$ cat src/rtl/conv_pkg.sv
// Shared definitions for the convolution input stream: transmitter states and
// TUSER field layout, also used by the engine's input memory.
package conv_pkg;

    typedef enum logic [2:0] {
        IDLE,
        SEND_W,
        SEND_B,
        SEND_X,
        DONE
    } tx_state_e;

    // TUSER = {K, new_W}
    localparam int NEW_W_BIT = 0;
    localparam int K_LSB     = 1;

    function automatic logic k_ok(input int k, input int maxk);
        return (k >= 1) && (k <= maxk);
    endfunction

endpackage

$ cat src/rtl/conv_tx_buf.sv
// X and W word buffers as flip-flop arrays: one host write port, combinational
// reads. Contents are not reset so weights survive across frames.
module conv_tx_buf #(
    parameter int INW = 18,
    parameter int XN  = 64,
    parameter int WN  = 25,
    parameter int AW  = 6,
    localparam int XAW = (XN > 1) ? $clog2(XN) : 1,
    localparam int WAW = (WN > 1) ? $clog2(WN) : 1
) (
    input  logic           clk,
    input  logic           wr_en,
    input  logic           wr_sel,
    input  logic [AW-1:0]  wr_addr,
    input  logic [INW-1:0] wr_data,
    input  logic [XAW-1:0] x_raddr,
    input  logic [WAW-1:0] w_raddr,
    output logic [INW-1:0] x_rdata,
    output logic [INW-1:0] w_rdata
);

    logic [INW-1:0] x_mem [XN];
    logic [INW-1:0] w_mem [WN];

    // Per-word decode compares the full address, so out-of-range writes hit nothing.
    for (genvar i = 0; i < XN; i++) begin : g_x
        always_ff @(posedge clk)
            if (wr_en && !wr_sel && 32'(wr_addr) == i)
                x_mem[i] <= wr_data;
    end

    for (genvar i = 0; i < WN; i++) begin : g_w
        always_ff @(posedge clk)
            if (wr_en && wr_sel && 32'(wr_addr) == i)
                w_mem[i] <= wr_data;
    end

    always_comb begin
        x_rdata = '0;
        w_rdata = '0;
        if (32'(x_raddr) < XN) x_rdata = x_mem[x_raddr];
        if (32'(w_raddr) < WN) w_rdata = w_mem[w_raddr];
    end

endmodule

$ cat src/rtl/conv_input_tx.sv
// Convolution engine input stream transmitter: [W*K*K, B] then X, row-major.
// Optional CONV_TX_FRAME_CNT_EN adds a 16-bit completed-frame counter output.
module conv_input_tx
    import conv_pkg::*;
#(
    parameter int INW  = 18,
    parameter int R    = 8,
    parameter int C    = 8,
    parameter int MAXK = 5,
    localparam int K_BITS = $clog2(MAXK + 1),
    localparam int AW     = $clog2(R * C)
) (
    input  logic              clk,
    input  logic              reset_n,
    input  logic              wr_en,
    input  logic              wr_sel,
    input  logic [AW-1:0]     wr_addr,
    input  logic [INW-1:0]    wr_data,
    output logic              wr_ready,
    input  logic [K_BITS-1:0] cfg_k,
    input  logic [INW-1:0]    cfg_b,
    input  logic              cfg_new_w,
    input  logic              start,
    output logic              busy,
    output logic              done,
    output logic              err,
    output logic [INW-1:0]    OUTPUT_TDATA,
    output logic              OUTPUT_TVALID,
    output logic [K_BITS:0]   OUTPUT_TUSER,
    input  logic              OUTPUT_TREADY
`ifdef CONV_TX_FRAME_CNT_EN
    ,
    output logic [15:0]       frame_cnt
`endif
);

    localparam int NX   = R * C;
    localparam int NW   = MAXK * MAXK;
    localparam int NMAX = (NX > NW) ? NX : NW;
    localparam int IW   = $clog2(NMAX + 1);
    localparam int XAW  = (NX > 1) ? $clog2(NX) : 1;
    localparam int WAW  = (NW > 1) ? $clog2(NW) : 1;

    tx_state_e state, nxt_state;
    logic [IW-1:0]     idx, nxt_idx;
    logic [K_BITS-1:0] k_q, k_cur;
    logic [INW-1:0]    b_q;
    logic              new_w_q;
    logic [INW-1:0]    tdata_q, nxt_tdata;
    logic [K_BITS:0]   tuser_q, nxt_tuser;
    logic              tvalid_q, nxt_tvalid;
    logic              done_q, err_q;
    logic              xfer, start_ok, start_bad, load;
    logic [IW-1:0]     kk_last;
    logic [INW-1:0]    x_rdata, w_rdata;

    assign wr_ready  = (state == IDLE);
    assign busy      = (state != IDLE);
    assign xfer      = tvalid_q && OUTPUT_TREADY;
    assign start_ok  = (state == IDLE) && start && k_ok(int'(cfg_k), MAXK);
    assign start_bad = (state == IDLE) && start && !k_ok(int'(cfg_k), MAXK);
    assign kk_last   = IW'(k_q) * IW'(k_q) - IW'(1);
    // On the start cycle the config is not captured yet, so use it directly.
    assign k_cur     = (state == IDLE) ? cfg_k : k_q;

    conv_tx_buf #(
        .INW (INW),
        .XN  (NX),
        .WN  (NW),
        .AW  (AW)
    ) u_buf (
        .clk     (clk),
        .wr_en   (wr_en && wr_ready),
        .wr_sel  (wr_sel),
        .wr_addr (wr_addr),
        .wr_data (wr_data),
        .x_raddr (nxt_idx[XAW-1:0]),
        .w_raddr (nxt_idx[WAW-1:0]),
        .x_rdata (x_rdata),
        .w_rdata (w_rdata)
    );

    // Next state and index describe the beat to be held in the output register.
    always_comb begin
        nxt_state  = state;
        nxt_idx    = idx;
        nxt_tvalid = tvalid_q;
        load       = 1'b0;
        case (state)
            IDLE: begin
                if (start_ok) begin
                    nxt_state  = cfg_new_w ? SEND_W : SEND_X;
                    nxt_idx    = '0;
                    nxt_tvalid = 1'b1;
                    load       = 1'b1;
                end
            end
            SEND_W: begin
                if (xfer) begin
                    load = 1'b1;
                    if (idx == kk_last) begin
                        nxt_state = SEND_B;
                        nxt_idx   = '0;
                    end else begin
                        nxt_idx = idx + IW'(1);
                    end
                end
            end
            SEND_B: begin
                if (xfer) begin
                    load      = 1'b1;
                    nxt_state = SEND_X;
                    nxt_idx   = '0;
                end
            end
            SEND_X: begin
                if (xfer) begin
                    if (idx == IW'(NX - 1)) begin
                        nxt_state  = DONE;
                        nxt_tvalid = 1'b0;
                    end else begin
                        nxt_idx = idx + IW'(1);
                        load    = 1'b1;
                    end
                end
            end
            DONE:    nxt_state = IDLE;
            default: nxt_state = IDLE;
        endcase
    end

    always_comb begin
        nxt_tdata = '0;
        nxt_tuser = '0;
        case (nxt_state)
            SEND_W: begin
                nxt_tdata                    = w_rdata;
                nxt_tuser[NEW_W_BIT]         = 1'b1;
                nxt_tuser[K_LSB +: K_BITS]   = k_cur;
            end
            SEND_B: begin
                nxt_tdata                    = b_q;
                nxt_tuser[NEW_W_BIT]         = 1'b1;
                nxt_tuser[K_LSB +: K_BITS]   = k_cur;
            end
            SEND_X:  nxt_tdata = x_rdata;
            default: ;
        endcase
    end

    always_ff @(posedge clk or negedge reset_n) begin
        if (!reset_n) begin
            state    <= IDLE;
            idx      <= '0;
            k_q      <= '0;
            b_q      <= '0;
            new_w_q  <= 1'b0;
            tdata_q  <= '0;
            tuser_q  <= '0;
            tvalid_q <= 1'b0;
            done_q   <= 1'b0;
            err_q    <= 1'b0;
        end else begin
            state    <= nxt_state;
            idx      <= nxt_idx;
            tvalid_q <= nxt_tvalid;
            done_q   <= (state == DONE);
            err_q    <= start_bad;
            if (start_ok) begin
                k_q     <= cfg_k;
                b_q     <= cfg_b;
                new_w_q <= cfg_new_w;
            end
            if (load) begin
                tdata_q <= nxt_tdata;
                tuser_q <= nxt_tuser;
            end
        end
    end

    assign done          = done_q;
    assign err           = err_q;
    assign OUTPUT_TDATA  = tdata_q;
    assign OUTPUT_TUSER  = tuser_q;
    assign OUTPUT_TVALID = tvalid_q;

`ifdef CONV_TX_FRAME_CNT_EN
    always_ff @(posedge clk or negedge reset_n) begin
        if (!reset_n)
            frame_cnt <= '0;
        else if (done_q)
            frame_cnt <= frame_cnt + 16'd1;
    end
`endif

    // Frame kind is implied by the state path; kept for engine-side debug taps.
    logic unused_new_w;
    assign unused_new_w = new_w_q;

endmodule

$ cat config.mk
export PLATFORM = asap7
export DESIGN_NAME = conv_input_tx
export DESIGN_NICKNAME = d
export VERILOG_FILES = /design/src/rtl/conv_pkg.sv /design/src/rtl/conv_tx_buf.sv /design/src/rtl/conv_input_tx.sv
export SDC_FILE = /design/constraint.sdc
export NUM_CORES = 2
export LEC_CHECK = 0
export ABC_CLOCK_PERIOD_IN_PS = 760
export BUFFER_PORTS_ARGS = -buffer_cell BUFx2_ASAP7_75t_R
export CAP_MARGIN = 20
export CORE_AREA = 1 1 65.9 40.2
export CORNER = WC
export CTS_CLUSTER_DIAMETER = 40
export DETAILED_ROUTE_END_ITERATION = 12
export DIE_AREA = 0 0 66.9 41.2
export RECOVER_POWER = 25
export SLEW_MARGIN = 20
export SYNTH_ARGS = -nofsm -noshare
export SYNTH_HDL_FRONTEND = slang
export SYNTH_SLANG_ARGS = --single-unit
$ cat constraint.sdc
# times in ps, capacitances in fF
create_clock -name clk -period 760 [get_ports clk]
set_input_delay 152 -clock clk [delete_from_list [all_inputs] [get_ports clk]]
set_output_delay 152 -clock clk [all_outputs]
set_load 1 [all_outputs]
==> summary.md <==
| Metric | Value |
|---|---|
| Worst Path Max Fanout | 23 |
| Worst Hold Endpoint | b_q[10] |
| Clock Tree Buf Depth | 3 |
| Area post-placement | between 1000 and 1500 um2 |
| Reg-to-reg slack, setup | -106 ps |
| FILL cells | 11.87k |
| Hold Path Origin | cfg_b[10] |
| IO Port Bufs | 78 |
| Most used flip-flop cell after synthesis | DFFHQNx1 |
| Core area | ~2500 um2 |
| Drt wl/cell | between 3 and 4 um |
| Starting Density | 44.96% |
| Number of library cell types mapped by synthesis | 45 |
| Crit end category | flop |
| H-tree depth | 3 |
| Diodes inserted | 0 |
| Sequential cell area fraction in the yosys report | a little over two fifths |
| Endpoints failing hold | 0 |
| R2r endpoint | OUTPUT_TDATA[3] |
| Cts hold-fix bufs | 0 |
| DIE AREA | 2756 um2 |
| DP HPWL | roughly 21000 um |
| Hold path cells | 2 |
| CP Launch Point | idx[2] |
| Pre-CTS WS | -125.2 ps |
| Slew HR | -1.912% |
| Largest area contributor in the netlist | DFFHQNx1 |
| CTS tree | done |
| Kind of critical path | reg2reg |
| Largest net degree at the start of global routing | between 80 and 90 |
| Least-Margin Pin Slew | roughly 330 ps |
| Residual DRC count | 0 |
| Initial DRC count | ~2.5k |
| Yosys warns | 8 |
| Mapped Cells | ~8.6k |
| Die Y | a little over 40 um |
| DR vias | slightly above 80k |
| Seq cells post-synth | roughly 1.7k |
| Required @ worst endpoint | roughly 870 ps |
| Die X | around 67 um |
| Final wirelength | ~32000 um |
| Cell row count | 144 |
| Async SR Flop Fraction | ~3.4% |
| Failing checks | max-slew violations, negative setup slack |
| Vias/cell | ~9.0 |
| Pwr Density | about 3200 nW/um2 |
| Synthesized area per cell | roughly 0.13 um2 |
| Drt first pass iters | 5 |
| Period minus WS final | around 870 ps |
| Status | finished with violations |
| Post-Layout Inst Area | about 1200 um2 |
| Worst setup margin | -106.2 ps |
| RePlAce Congestion | 0.6246 |
| Skew final | 17.62 ps |
| Lkg Pwr | 17840 nW |
| Global-route usage over all layers | a little over an eighth |
| Grt total ovfl | 0 |
| Synth top area cells | DFFHQNx1 (41%), AO21x1 (14%), NOR2x1 (13%) |
| R2r worst-path depth | 14 |
| Root buf cell | BUFx16f |
| Fmax | 1154 MHz |
| Cell area after synthesis | 1134 um2 |
| CTS Sinks | 1658 |
| First-pass GRT wire length | 44870 um |
| Maximum vdd drop | 3.079 mV |
| Final core occ | between 40% and 50% |
| P&R area growth vs syn | 7.267% |
| CTS buffer count | 85 |
| Fin crit share | 114.0% |
| Arrival time at the worst endpoint | 973 ps |
| RSZ-0062 raised after global routing | true |
| Clk pin slew, worst setup/hold paths | about 26 ps |
| Max_cap viols | 0 |
| Slew Limit Fails | 19 |
| Nets@finish | around 8.6k |
| Number of global-route vias before repair | between 60k and 70k |
| Crit start category | flop |
| Endpoints failing setup | 18 |
| Final ANT Viol Nets | 0 |
| Commonest non-fill, non-tap cell in the layout | AO21x1 |
| Worst min-delay path category | in2reg |
| Ratio of cells with drive above 1 in the final layout | 21.94% |
| Share of the synthesized area in the top cell type | ~41% |
| Worst flop-to-flop path startpoint | idx[2] |
| Most frequent cells in the layout | AO21x1 (1859), NOR2x1 (1689), DFFHQNx1 (1602) |
| Worst-Skew Late Latency | around 150 ps |
| IO Pins | around 80 |
## per-stage QoR
step	setup TNS (ps)	hold WS, ps	cells	total power, mW
final	-1623	32.82	9065	3.891
after global routing	-1699	20.21	9065	3.957
after CTS	-1163	8.338	9019	3.891
after detailed placement	-2088	100.1	8821	2.157
after global placement	-2132	100.0	8821	2.157
after floorplan	-487.3	93.11	8627	2.135
## worst max path at each step
stage                       endpoint  slack [ps]  cells after the start
floorplan            OUTPUT_TDATA[0]         -31                     16
global placement    OUTPUT_TDATA[10]        -130                     15
detailed placement  OUTPUT_TDATA[10]        -125                     14
CTS                 OUTPUT_TDATA[10]         -69                     14
global route        OUTPUT_TDATA[11]         -98                     15
finish               OUTPUT_TDATA[3]        -106                     14
## synthesized netlist by cell type, types with 3 or more instances
cell type,number
AO21x1,1864
XNOR2x2,4
DFFHQNx1,1602
INVx2,5
OR4x1,29
BUFx2,859
OR5x1,23
AOI21x1,17
AO221x1,201
OA31x2,19
BUFx3,27
OA21x2,32
AOI211x1,113
OAI22x1,37
OR3x1,153
NAND2x1,190
AOI221x1,21
AND2x2,327
AND4x1,4
OR2x2,82
AO31x2,19
AO32x1,55
DFFASRHQNx1,56
AO22x1,18
NOR2x1,1689
AO211x2,36
INVx1,253
OA211x2,398
NAND2x2,3
OA221x2,37
OAI21x1,163
AND3x1,219
## registers in the layout, indices dropped and copies added (netlist names)
signal         flops
OUTPUT_TDATA      18
OUTPUT_TUSER       4
OUTPUT_TVALID      1
b_q               18
done               1
err                1
idx                7
k_q                3
state              3
u_buf.w_mem      450
u_buf.x_mem     1152
## critical path, cell delays in order, from the launching register on
cell,delay (ps)
DFFASRHQNx1,86
BUFx3,43
OR5x1,79
OR3x1,58
OA211x2,52
OA22x2,66
BUFx12f,42
BUFx2,41
BUFx6f,41
BUFx8,76
AND3x1,33
OR3x1,46
OAI22x1,35
OA221x2,45
OA31x2,42
## metal layers
metal | global-route usage [%] | up-vias | wire length, um
M1 | - | 29380 | -
M2 | 36.31 | 45860 | 13760
M3 | 21.68 | 5900 | 12680
M4 | 6.938 | 348 | 5365
M5 | 1.328 | 14 | 446
M6 | 0.1382 | 0 | 38
M7 | 0 | - | 0
## layout make-up
cell class | instances | area [um2] | share of cell area [%]
clock buffers | 130 | 44.88 | 3.690
multi-input cells | 5764 | 569.4 | 46.83
repair buffers | 737 | 81.94 | 6.738
well taps | 434 | 12.66 | 1.041
repair inverters | 4 | 0.4811 | 0.03957
inverters | 259 | 11.61 | 0.9544
clock inverters | 23 | 4.199 | 0.3453
flip-flops and latches | 1658 | 488.4 | 40.16
tie cells | 56 | 2.449 | 0.2014
## where the power goes
group          switching (mW)  leakage (nW)  internal [mW]
registers                   0          5510           2.01
clock network           0.741          1050           1.06
logic                  0.0520         11300         0.0109
total                   0.793         17800           3.08
## logic make-up after synthesis
family,count (synthesis),share of synthesized area (%)
other,1,0.003858
buffers and inverters,1149,6.786
AO/OA/AOI/OAI,3032,28.86
XOR/XNOR,5,0.07074
AND/OR/NAND/NOR,2727,21.20
flip-flops,1658,43.08
## timing repair
| item | in CTS | in global routing |
|---|---|---|
| setup endpoints to repair | 18 | 18 |
| resized for setup | 132 | 80 |
| setup buffers | 33 | 30 |
| pin swaps | 42 | 40 |
| gates cloned | 14 | 10 |
Note: power is estimated with default switching activity, not from simulation.
